[src/rtl/collatz_pkg.sv]
// Shared encodings for the Collatz sequencer: FSM states, datapath select codes,
// ALU opcodes, shifter modes and the packed control word driven onto uDATAPATH.
package collatz_pkg;

  localparam int unsigned DEC_W = 3;
  localparam int unsigned MUX_W = 3;
  localparam int unsigned ALU_W = 4;
  localparam int unsigned SH_W  = 2;

  typedef enum logic [3:0] {
    S_IDLE,
    S_LOAD_A,
    S_LOAD_W,
    S_TEST,
    S_EV_A,
    S_EV_SH,
    S_EV_W,
    S_OD_A1,
    S_OD_W1,
    S_OD_A2,
    S_OD_W2,
    S_OD_A3,
    S_OD_W3,
    S_DONE,
    S_ERROR
  } state_t;

  localparam logic [DEC_W-1:0] SEL_R0   = 3'd0;
  localparam logic [DEC_W-1:0] SEL_R1   = 3'd1;
  localparam logic [DEC_W-1:0] SEL_R2   = 3'd2;
  localparam logic [DEC_W-1:0] SEL_R3   = 3'd3;
  localparam logic [DEC_W-1:0] SEL_NONE = 3'd7;

  localparam logic [MUX_W-1:0] MUX_R0     = 3'd0;
  localparam logic [MUX_W-1:0] MUX_R1     = 3'd1;
  localparam logic [MUX_W-1:0] MUX_R2     = 3'd2;
  localparam logic [MUX_W-1:0] MUX_R3     = 3'd3;
  localparam logic [MUX_W-1:0] MUX_FIXED0 = 3'd4;
  localparam logic [MUX_W-1:0] MUX_FIXED1 = 3'd5;

  localparam logic [ALU_W-1:0] ALU_PASSA = 4'd0;
  localparam logic [ALU_W-1:0] ALU_ADD   = 4'd1;
  localparam logic [ALU_W-1:0] ALU_INCA  = 4'd2;

  localparam logic [SH_W-1:0] SH_HOLD  = 2'b11;
  localparam logic [SH_W-1:0] SH_RIGHT = 2'b01;
  localparam logic [SH_W-1:0] SH_LEFT  = 2'b10;

  typedef struct packed {
    logic [DEC_W-1:0] clr_sel;
    logic [DEC_W-1:0] ld_sel;
    logic [MUX_W-1:0] mux_a;
    logic [MUX_W-1:0] mux_b;
    logic [ALU_W-1:0] alu;
    logic             sh_clr_n;
    logic             sh_ld_n;
    logic [SH_W-1:0]  sh_mode;
  } ctrl_t;

  localparam ctrl_t CTRL_NOP = '{
    clr_sel:  SEL_NONE,
    ld_sel:   SEL_NONE,
    mux_a:    MUX_R0,
    mux_b:    MUX_R0,
    alu:      ALU_PASSA,
    sh_clr_n: 1'b1,
    sh_ld_n:  1'b1,
    sh_mode:  SH_HOLD
  };

  // Resting states: start is only accepted here and busy is low.
  function automatic logic is_rest(input state_t s);
    return (s == S_IDLE) || (s == S_DONE) || (s == S_ERROR);
  endfunction

endpackage

[src/rtl/collatz_ctrl_rom.sv]
// Combinational state -> datapath control word table.
// Each datapath op takes two cycles: ALU result into the shifter, then shifter into Rx.
module collatz_ctrl_rom
  import collatz_pkg::*;
(
  input  state_t state_i,
  output ctrl_t  ctrl_o
);

  always_comb begin
    ctrl_o = CTRL_NOP;
    case (state_i)
      S_LOAD_A: begin
        ctrl_o.mux_a   = MUX_FIXED0;
        ctrl_o.alu     = ALU_PASSA;
        ctrl_o.sh_ld_n = 1'b0;
      end
      S_LOAD_W: ctrl_o.ld_sel = SEL_R3;
      S_EV_A: begin
        ctrl_o.mux_a   = MUX_R3;
        ctrl_o.alu     = ALU_PASSA;
        ctrl_o.sh_ld_n = 1'b0;
      end
      S_EV_SH: ctrl_o.sh_mode = SH_RIGHT;
      S_EV_W:  ctrl_o.ld_sel  = SEL_R3;
      S_OD_A1: begin
        ctrl_o.mux_a   = MUX_R3;
        ctrl_o.mux_b   = MUX_R3;
        ctrl_o.alu     = ALU_ADD;
        ctrl_o.sh_ld_n = 1'b0;
      end
      S_OD_W1: ctrl_o.ld_sel = SEL_R1;
      S_OD_A2: begin
        ctrl_o.mux_a   = MUX_R1;
        ctrl_o.mux_b   = MUX_R3;
        ctrl_o.alu     = ALU_ADD;
        ctrl_o.sh_ld_n = 1'b0;
      end
      S_OD_W2: ctrl_o.ld_sel = SEL_R1;
      S_OD_A3: begin
        ctrl_o.mux_a   = MUX_R1;
        ctrl_o.alu     = ALU_INCA;
        ctrl_o.sh_ld_n = 1'b0;
      end
      S_OD_W3: ctrl_o.ld_sel = SEL_R3;
      default: ctrl_o = CTRL_NOP;
    endcase
  end

endmodule

[src/rtl/collatz_sequencer.sv]
// Collatz control FSM driving uDATAPATH: loads n into R3, iterates n/2 or 3n+1 until 1,
// counting steps and flagging n==0 or 8-bit overflow.
module collatz_sequencer
  import collatz_pkg::*;
#(
  parameter int unsigned DATAWIDTH_BUS               = 8,
  parameter int unsigned DATAWIDTH_DECODER_SELECTION = 3,
  parameter int unsigned DATAWIDTH_MUX_SELECTION     = 3,
  parameter int unsigned DATAWIDTH_ALU_SELECTION     = 4,
  parameter int unsigned STEPS_WIDTH                 = 8
) (
  input  logic                                   uCOLLATZ_CLOCK_50,
  input  logic                                   uCOLLATZ_RESET_InHigh,
  input  logic                                   uCOLLATZ_start_InHigh,
  input  logic [DATAWIDTH_BUS-1:0]               uCOLLATZ_data_InBUS,
  input  logic                                   uCOLLATZ_carry_InLow,
  output logic [DATAWIDTH_DECODER_SELECTION-1:0] uCOLLATZ_decoderclearselection_OutBUS,
  output logic [DATAWIDTH_DECODER_SELECTION-1:0] uCOLLATZ_decoderloadselection_OutBUS,
  output logic [DATAWIDTH_MUX_SELECTION-1:0]     uCOLLATZ_muxselectionBUSA_OutBUS,
  output logic [DATAWIDTH_MUX_SELECTION-1:0]     uCOLLATZ_muxselectionBUSB_OutBUS,
  output logic [DATAWIDTH_ALU_SELECTION-1:0]     uCOLLATZ_aluselection_OutBUS,
  output logic                                   uCOLLATZ_regSHIFTERclear_OutLow,
  output logic                                   uCOLLATZ_regSHIFTERload_OutLow,
  output logic [1:0]                             uCOLLATZ_regSHIFTERshiftselection_OutLow,
  output logic                                   uCOLLATZ_busy_OutHigh,
  output logic                                   uCOLLATZ_done_OutHigh,
  output logic                                   uCOLLATZ_error_OutHigh,
  output logic [STEPS_WIDTH-1:0]                 uCOLLATZ_steps_OutBUS
);

  state_t                 state_q, state_d;
  ctrl_t                  ctrl_q, ctrl_d;
  logic                   busy_q, done_q, error_q;
  logic [STEPS_WIDTH-1:0] steps_q, steps_d;
  logic                   start_ok;

  assign start_ok = is_rest(state_q) && uCOLLATZ_start_InHigh;

  always_comb begin
    state_d = state_q;
    case (state_q)
      S_IDLE, S_DONE, S_ERROR: if (uCOLLATZ_start_InHigh) state_d = S_LOAD_A;
      S_LOAD_A: state_d = S_LOAD_W;
      S_LOAD_W: state_d = S_TEST;
      S_TEST: begin
        if (uCOLLATZ_data_InBUS == '0)                          state_d = S_ERROR;
        else if (uCOLLATZ_data_InBUS == DATAWIDTH_BUS'(1))      state_d = S_DONE;
        else if (!uCOLLATZ_data_InBUS[0])                       state_d = S_EV_A;
        else                                                    state_d = S_OD_A1;
      end
      S_EV_A:  state_d = S_EV_SH;
      S_EV_SH: state_d = S_EV_W;
      S_EV_W:  state_d = S_TEST;
      // Carry out of any 3n+1 partial sum aborts before the result reaches a register.
      S_OD_A1: state_d = uCOLLATZ_carry_InLow ? S_OD_W1 : S_ERROR;
      S_OD_W1: state_d = S_OD_A2;
      S_OD_A2: state_d = uCOLLATZ_carry_InLow ? S_OD_W2 : S_ERROR;
      S_OD_W2: state_d = S_OD_A3;
      S_OD_A3: state_d = uCOLLATZ_carry_InLow ? S_OD_W3 : S_ERROR;
      S_OD_W3: state_d = S_TEST;
      default: state_d = S_IDLE;
    endcase
  end

  always_comb begin
    steps_d = steps_q;
    if (start_ok) begin
      steps_d = '0;
    end else if ((state_q == S_EV_W || state_q == S_OD_W3) && steps_q != '1) begin
      steps_d = steps_q + STEPS_WIDTH'(1);
    end
  end

  // Decoding the next state keeps the registered control word aligned with state_q.
  collatz_ctrl_rom u_rom (
    .state_i (state_d),
    .ctrl_o  (ctrl_d)
  );

  always_ff @(posedge uCOLLATZ_CLOCK_50) begin
    if (uCOLLATZ_RESET_InHigh) begin
      state_q <= S_IDLE;
      ctrl_q  <= CTRL_NOP;
      busy_q  <= 1'b0;
      done_q  <= 1'b0;
      error_q <= 1'b0;
      steps_q <= '0;
    end else begin
      state_q <= state_d;
      ctrl_q  <= ctrl_d;
      busy_q  <= !is_rest(state_d);
      done_q  <= (state_d == S_DONE);
      error_q <= (state_d == S_ERROR);
      steps_q <= steps_d;
    end
  end

  assign uCOLLATZ_decoderclearselection_OutBUS    = DATAWIDTH_DECODER_SELECTION'(ctrl_q.clr_sel);
  assign uCOLLATZ_decoderloadselection_OutBUS     = DATAWIDTH_DECODER_SELECTION'(ctrl_q.ld_sel);
  assign uCOLLATZ_muxselectionBUSA_OutBUS         = DATAWIDTH_MUX_SELECTION'(ctrl_q.mux_a);
  assign uCOLLATZ_muxselectionBUSB_OutBUS         = DATAWIDTH_MUX_SELECTION'(ctrl_q.mux_b);
  assign uCOLLATZ_aluselection_OutBUS             = DATAWIDTH_ALU_SELECTION'(ctrl_q.alu);
  assign uCOLLATZ_regSHIFTERclear_OutLow          = ctrl_q.sh_clr_n;
  assign uCOLLATZ_regSHIFTERload_OutLow           = ctrl_q.sh_ld_n;
  assign uCOLLATZ_regSHIFTERshiftselection_OutLow = ctrl_q.sh_mode;
  assign uCOLLATZ_busy_OutHigh                    = busy_q;
  assign uCOLLATZ_done_OutHigh                    = done_q;
  assign uCOLLATZ_error_OutHigh                   = error_q;
  assign uCOLLATZ_steps_OutBUS                    = steps_q;

endmodule

[config.mk]
export PLATFORM = asap7
export DESIGN_NAME = collatz_sequencer
export DESIGN_NICKNAME = d
export VERILOG_FILES = /design/src/rtl/collatz_pkg.sv /design/src/rtl/collatz_ctrl_rom.sv /design/src/rtl/collatz_sequencer.sv
export SDC_FILE = /design/constraint.sdc
export NUM_CORES = 1
export LEC_CHECK = 0
export ABC_AREA = 1
export BUFFER_PORTS_ARGS = -buffer_cell BUFx2_ASAP7_75t_R
export CORE_ASPECT_RATIO = 0.75
export CORE_UTILIZATION = 40
export CORNER = TC
export CTS_CLUSTER_DIAMETER = 25
export DETAILED_ROUTE_END_ITERATION = 6
export PLACE_DENSITY = 0.68
export SLEW_MARGIN = 20
export SYNTH_ARGS = -nofsm -noshare
export SYNTH_HDL_FRONTEND = slang
export SYNTH_HIERARCHICAL = 1
export SYNTH_MINIMUM_KEEP_SIZE = 0
export SYNTH_SLANG_ARGS = --single-unit
[constraint.sdc]
# times in ps, capacitances in fF
create_clock -name uCOLLATZ_CLOCK_50 -period 450 [get_ports uCOLLATZ_CLOCK_50]
set_input_delay 45 -clock uCOLLATZ_CLOCK_50 [delete_from_list [all_inputs] [get_ports uCOLLATZ_CLOCK_50]]
set_output_delay 45 -clock uCOLLATZ_CLOCK_50 [all_outputs]
set_load 5 [all_outputs]
# Word-level counts from Yosys, hierarchy flattened
# Index checks and enable logic that the tools add are counted.
totals:
  reg_bits: 35
  inputBits: 12
  out_inout_bits: 31
op_classes:
  addsub: 1
  eq_ne: 29
  mux: 14
  n_reduce_logical: 20
ops:
  columns: ["operator", "n"]
  rows:
  - ["$eq 4x4->1 const B", 14]
  - ["$pmux 4 s11", 1]
  - ["$eq 4x3->1 const B", 8]
  - ["$eq 4x2->1 const B", 3]
  - ["$mux 4", 3]
  - ["$reduce_or 2->1", 5]
  - ["$pmux 3 s3", 1]
  - ["$reduce_or 3->1", 3]
  - ["$add 8x1->8 const B", 1]
  - ["$eq 4x1->1 const B", 2]
  - ["$eq 8x1->1 const B", 1]
  - ["$logic_not 4->1", 2]
  - ["$logic_not 8->1", 1]
  - ["$mux 2", 4]
  - ["$ne 8x8->1 const B", 1]
  - ["$mux 3", 2]
  - ["$pmux 3 s2", 1]
  - ["$logic_or 1x1->1", 5]
  - ["$reduce_or 5->1", 1]
  - ["$pmux 2 s2", 1]
  - ["$logic_and 1x1->1", 2]
  - ["$logic_not 1->1", 1]
  - ["$mux 1", 1]

# Logic depth before layout (Yosys ltp)
# Gate-level depths: netlist of the first run.
logic_depth:
  word_depth: 8
  ltp_mapped: 13
  depth_no_buf: 11

# By module
# Netlist of the first run, hierarchy kept.
by_module_without_submodules:
  columns: ["mod", "n_inst", "cells_per_inst", "area_per_inst_um2", "seq_area_each_um2"]
  rows:
  - ["collatz_sequencer", 1, 220, 27.206, 10.206]
  - ["collatz_ctrl_rom", 1, 35, 3.120, 0.000]

# Worst setup path after synthesis of the first run
# No wires, ideal clock.
synth_path:
  path_kind: "reg2reg"
  startpoint: "reg state_q[3]"
  endpoint: "reg ctrl_q (netlist bit uCOLLATZ_muxselectionBUSB_OutBUS[0])"
  arrival_ps: 306.8
  slack_ps: 125.8
  stages_incl_launch_ff: 11
  n_path_buf: 1
  synth_period_minus_slack_ps: 324.2
  cell_sequence: "DFFHQNx1 -> NOR2x2 -> NAND3x1 -> AOI21x1 -> NAND2x2 -> NAND2x1 -> INVx1 -> NAND2x2 -> OAI22x1 -> BUFx2 -> AND2x2"
synth_lines:
  columns: ["element", "line_no", "text"]
  rows:
  - ["start: declaration", "collatz_sequencer.sv:31", "state_t state_q, state_d;"]
  - ["start signal: assignment", "collatz_sequencer.sv:89", "state_q <= state_d;"]
  - ["end signal: assignment", "collatz_sequencer.sv:90", "ctrl_q <= ctrl_d;"]
  - ["end: declaration", "collatz_sequencer.sv:32", "ctrl_t ctrl_q, ctrl_d;"]

==> impl_metrics.ini, run 1 <==
[floorplan]
die_w_um = 12.1
io-pin-count = 43
die_y_um = 9.54
die_area_um2 = 115
row_count = 27
coreArea_um2 = 72.8
start_util_pct = 41.6

[pwr]
power_density_mw_per_mm2 = 11500
cellLeakagePower_nw = 30.7
vdd_drop_max_mv = 2.61
power_uw = 392

[worst_hold_path]
min_path_cells = 2
hp-class = input pin to flop
hold_start = uCOLLATZ_RESET_InHigh
min_to = state_q[0]

[clock_tree]
cts_root_buffer = BUFx2
clk_latency_ps = 51
cts.hold.buffers_added = 0
cts_resized = 0
htree_levels = 2
numCtsBuffers = 5
cts_tree = built
clock-sinks = 35
clkTransAtPathRegs_ps = 32
cts_setup_buffers = 0
clk_path_buf_depth = 2

[finish]
fin_util_pct = 46.9
final_net_count = 305
area_growth_pct = 12.6
final_common_cell = INVx1
mostFrequentLayoutCells = INVx1, BUFx2, DFFHQNx1, NOR2x1, AND2x2
multi_input_area_um2 = 15.4
regArea_um2 = 10.2
n_fill_cell = 400
n_antenna_cell = 0
drive_above_1_share_pct = 39.6

[synthesis]
ys_seq_elements = 35
syn_inst = 255
yosysWarningCount = 33
yosysTopAreaCellShare_pct = 33.7
syn-cell-area_um2 = 30.3
syn_avg_cell_area_um2 = 0.119
yosysSeqAreaShare_pct = 33.7
synth_cell_types = 33
synth_top_area_cell = DFFHQNx1
yosys-top-cells-area = DFFHQNx1, NOR2x1, INVx1

[sta]
min_period_ps = 366
finalMaxSlewViolations = 0
maxSlewHeadroom_pct = 67.7
finClkSkew_ps = 4.01
max_freq_mhz = 2730
hold_viol = 0
rsz0062_at_grt = no
setup_tns_ps = 0
tightestPinTransition_ps = 103
finalSetupViolCount = 0
finalCritPeriodShare_pct = 81.4

[global_route]
grt_pass1_wl_um = 739
track_usage_pct = 4.95
globalRoute.totalOverflow = 0
grt_max_degree = 16
grt_pass1_vias = 1777

[critical_path]
worst_path_max_delay_cell = DFFHQNx1
critPathArrivalTime_ps = 406
cp_max_fo = 7
rr_worst_depth = 11
start_kind = flop
path_class = flop to flop
cp_cell_sequence = NOR2x2, INVx4, NAND3x1, AOI21x1, NAND2x2, NAND2x1, INVx1, NAND3x1, OAI21x1, NOR2x2, OR2x2
worstReg2RegStart = state_q[0]
reg2reg_slack_ps = 84
reg2reg_to = uCOLLATZ_regSHIFTERload_OutLow
cp.required_ps = 490
critPathCaptureType = flop
max_stage_delay_ps = 99

[placement]
dp_hpwl_um = 362
place.gp.congestion = 0.507
portBuffers = 42

[detailed_routing]
wire_per_inst_um = 1.24
detailroute.wirelength.m4_um = 42
drt-total-wl_um = 430
dr.pass1.iters = 2
drcViolationCount = 0
num_vias = 1854
drt_iter0_drc = 21
viasPerCell = 5.34
wl_m3_um = 177
wl_m2_um = 189
ant_nets = 0

[status]
status = completed

[job]
drv_cap = 0
## worst max path at each step
stage                    start                                  end  slack, ps  cells after the start
floorplan           state_q[3]  uCOLLATZ_muxselectionBUSB_OutBUS[0]        126                     10
global placement    state_q[0]       uCOLLATZ_regSHIFTERload_OutLow         92                     11
detailed placement  state_q[0]       uCOLLATZ_regSHIFTERload_OutLow         86                     11
CTS                 state_q[0]       uCOLLATZ_regSHIFTERload_OutLow         82                     11
global route        state_q[0]       uCOLLATZ_regSHIFTERload_OutLow         69                     11
finish              state_q[0]       uCOLLATZ_regSHIFTERload_OutLow         84                     11
## cells in the mapped netlist, drive strengths merged
cell,number
AND2,22
AND3,3
AND4,1
AND5,1
AO21,12
AOI21,6
BUF,18
DFFHQN,35
INV,57
NAND2,23
NAND3,7
NOR2,32
NOR3,5
OA21,7
OAI21,6
OAI22,3
OR2,10
OR3,2
OR4,1
OR5,1
TIEHI,1
TIELO,1
XOR2,1
## flip-flops by register name (all words and copies together), names as in the netlist
signal and flops:
uCOLLATZ_steps_OutBUS 8, uCOLLATZ_muxselectionBUSA_OutBUS 3, uCOLLATZ_decoderloadselection_OutBUS 3, state_q 4, uCOLLATZ_regSHIFTERclear_OutLow 1, uCOLLATZ_decoderclearselection_OutBUS 3, uCOLLATZ_aluselection_OutBUS 4, uCOLLATZ_error_OutHigh 1
uCOLLATZ_done_OutHigh 1, uCOLLATZ_regSHIFTERload_OutLow 1, uCOLLATZ_regSHIFTERshiftselection_OutLow 2, uCOLLATZ_muxselectionBUSB_OutBUS 3, uCOLLATZ_busy_OutHigh 1
## power by group
group	total (mW)	switching (mW)	internal, mW
Combinational	0.211	0.135	0.0764
Sequential	0.127	0.0144	0.113
Clock	0.0539	0.0292	0.0247
## worst max-delay path, delay by kind of cell, from the launching register on
| family | cells | cell delay [ps] |
|---|---|---|
| flops | 1 | 99 |
| compound gates | 2 | 48 |
| simple gates | 7 | 166 |
| buf+inv | 2 | 41 |
## area by class of cell
class                           count  area share [%]
Clock buffer                        7            2.01
Inverter                           57            8.32
Tie cell                            9            1.15
Sequential cell                    35            29.9
Timing Repair Buffer               42            8.96
Tap cell                           54            4.61
Multi-Input combinational cell    143            45.1
## kinds of logic (layout without fill, tap and decap cells)
family | after synthesis | in the layout | synth area share [%]
compound gates | 34 | 34 | 12.0
simple gates | 108 | 108 | 38.2
flops | 35 | 35 | 33.7
buf+inv | 75 | 106 | 15.3
other cells | 2 | 9 | 0.288
xor+xnor | 1 | 1 | 0.577
## layer usage
layer | GRT usage, % | part of all wire, % | vias to the layer above
M1 | - | - | 815
M2 | 11.2 | 44 | 925
M3 | 8.36 | 41 | 90
M4 | 2.67 | 9.8 | 24
M5 | 2.14 | 4.7 | 0
M6 | 0 | 0 | 0
M7 | 0 | 0 | -
## per-stage QoR
stage	cell area (µm²)	setup WS (ps)	hold slack, ps	cells
6_report	34.2	83.6	25.7	347
5_1_grt	34.2	69.0	26.5	347
3_5_place_dp	33.5	85.7	73.2	340
4_1_cts	34.2	82.4	25.8	347
2_1_floorplan	30.6	126	44.2	262
3_3_place_gp	33.5	92.2	72.6	340
Power figures use the tool's default switching activity.
==> run 2, diff against run 1 <==
--- a/config.mk
+++ b/config.mk
@@ -12,7 +12,7 @@
 export CORNER = TC
 export CTS_CLUSTER_DIAMETER = 25
 export DETAILED_ROUTE_END_ITERATION = 6
-export PLACE_DENSITY = 0.68
+export PLACE_DENSITY = 0.7
 export SLEW_MARGIN = 20
 export SYNTH_ARGS = -nofsm -noshare
 export SYNTH_HDL_FRONTEND = slang
==> constraint.sdc (replaced) <==
# times in ps, capacitances in fF
create_clock -name uCOLLATZ_CLOCK_50 -period 328 [get_ports uCOLLATZ_CLOCK_50]
set_input_delay 32.8 -clock uCOLLATZ_CLOCK_50 [delete_from_list [all_inputs] [get_ports uCOLLATZ_CLOCK_50]]
set_output_delay 32.8 -clock uCOLLATZ_CLOCK_50 [all_outputs]
set_load 5 [all_outputs]
==> run 2 against run 1 <==
Net effect:
- core utilization increased by 2.8 points
- sequential cell count did not move
- non-clock buffer count rose by 19
- via count is 5.3% higher
- cell count increased by 5.8%
- clock power grew 38%
- power up 53%
- worst hold slack worse by 12 ps
- clock-buffer cell count up 1
- cell area up 5.9%
- largest cell class unchanged
- highest routed layer unchanged
==> impl_metrics.ini, run 2 (same netlist as run 1, synthesis figures left out) <==
[finish]
area_growth_pct = 19.3
drive_above_1_share_pct = 44.4
final_common_cell = BUFx2
fin_util_pct = 49.7
final_net_count = 324
largest_register_ff_count = 8
n_antenna_cell = 0
stdcell_count = 367
mostFrequentLayoutCells = BUFx2, INVx1, DFFHQNx1, NOR2x1, AND2x2

[sta]
max_freq_mhz = 3160
min_period_ps = 317
finalMaxSlewViolations = 0
tightestPinTransition_ps = 96.3
finalCritPeriodShare_pct = 96.6
setup_tns_ps = 0
layout_setup_ws_ps = 11.1
maxSlewHeadroom_pct = 69.9
finClkSkew_ps = 4.38
finalSetupViolCount = 0
hold_viol = 0

[placement]
post-place-ws_ps = -6.11
portBuffers = 42
dp.cells = 350
place.gp.congestion = 0.551
dp_hpwl_um = 387

[global_route]
grtUsagem4_pct = 2.74
use_m3_pct = 9.21
m2_usage_pct = 11.8
grt_pass1_vias = 1824
globalRoute.totalOverflow = 0
grt_max_degree = 16
busiest_layer = M2
track_usage_pct = 5.20
grt_pass1_wl_um = 775

[detailed_routing]
wire_per_inst_um = 1.28
drt_iter0_drc = 53
dr.pass1.iters = 3
ant_nets = 0
viasPerCell = 5.32
drcViolationCount = 0
num_vias = 1953
drt-total-wl_um = 470

[critical_path]
cp_max_fo = 5
critPathLaunch = state_q[1]
reg2reg_slack_ps = 11
critPathArrivalTime_ps = 357
cp.required_ps = 368
path_class = flop to flop
start_kind = flop
reg2reg_to = uCOLLATZ_muxselectionBUSB_OutBUS[1]
critPathCaptureType = flop
rr_worst_depth = 11
worstReg2RegStart = state_q[1]

[worst_hold_path]
min_path_cells = 2
min_to = state_q[0]
hold_start = uCOLLATZ_RESET_InHigh
hp-class = input pin to flop

[floorplan]
die_y_um = 9.54
die_w_um = 12.1
start_util_pct = 41.6
die_area_um2 = 115
io-pin-count = 43
row_count = 27
coreArea_um2 = 72.8

[clock_tree]
cts_tree = built
clk_path_buf_depth = 2
clock-sinks = 35
clk_latency_ps = 51
numCtsBuffers = 5
cts_root_buffer = BUFx2
htree_levels = 2
clkTransAtPathRegs_ps = 32

[pwr]
power_uw = 599
cellLeakagePower_nw = 34.4
power_density_mw_per_mm2 = 16600
vdd_drop_max_mv = 4.51

[status]
status = completed

[job]
drv_cap = 0
-- run 2: how the worst max path moves through the flow --
stage	to	slack (ps)	depth (start not counted)
after floorplan	uCOLLATZ_muxselectionBUSB_OutBUS[0]	4	10
after global placement	uCOLLATZ_aluselection_OutBUS[0]	-4	12
after detailed placement	uCOLLATZ_muxselectionBUSB_OutBUS[1]	-6	12
after CTS	uCOLLATZ_muxselectionBUSB_OutBUS[1]	2	11
after global routing	uCOLLATZ_muxselectionBUSB_OutBUS[1]	-1	11
final	uCOLLATZ_muxselectionBUSB_OutBUS[1]	11	11
-- run 2: stage by stage --
| step | cell area [µm²] | hold slack (ps) |
|---|---|---|
| finish | 36.2 | 13.8 |
| global route | 36.2 | 13.6 |
| CTS | 35.3 | 13.6 |
| detailed placement | 34.4 | 72.6 |
| global placement | 34.4 | 72.3 |
| floorplan | 30.6 | 32.0 |
-- run 2: worst max-delay path: stages (launching register included) --
cell and delay [ps]:
DFFHQNx2 85, NAND2x2 34, INVx4 13, NAND2x2 16
AOI21x1 17, NAND2x2 22, NAND2x2 18, INVx1 18
NAND3x1 16, BUFx3 24, OAI22x1 16, AND2x2 23
-- run 2: repair_timing --
item	4_1_cts	5_1_grt
hold buffers	0	0
pin swaps	0	5
resized for setup	2	3
setup endpoints to repair	6	5
setup buffers	2	7
-- run 2: layout make-up --
cell class,count,area [µm²]
tap,54,1.57
tie,9,0.394
fill,389,36.7
timing repair buffer,61,4.96
multi-input combinational,143,15.5
clock buffer,8,0.714
sequential,35,10.2
inverter,57,2.84
-- run 2: report_power, final --
part	internal [mW]	total, mW	switching (mW)
Clock	0.0342	0.0746	0.0404
Sequential	0.155	0.166	0.0113
Combinational	0.152	0.358	0.206
-- run 2: per-layer routing --
layer | vias up | wire length [µm] | share of wire [%]
M7 | - | 0 | 0
M6 | 0 | 0 | 0
M5 | 0 | 19 | 4.0
M4 | 28 | 50 | 11
M3 | 84 | 201 | 43
M2 | 986 | 199 | 42
M1 | 855 | - | -
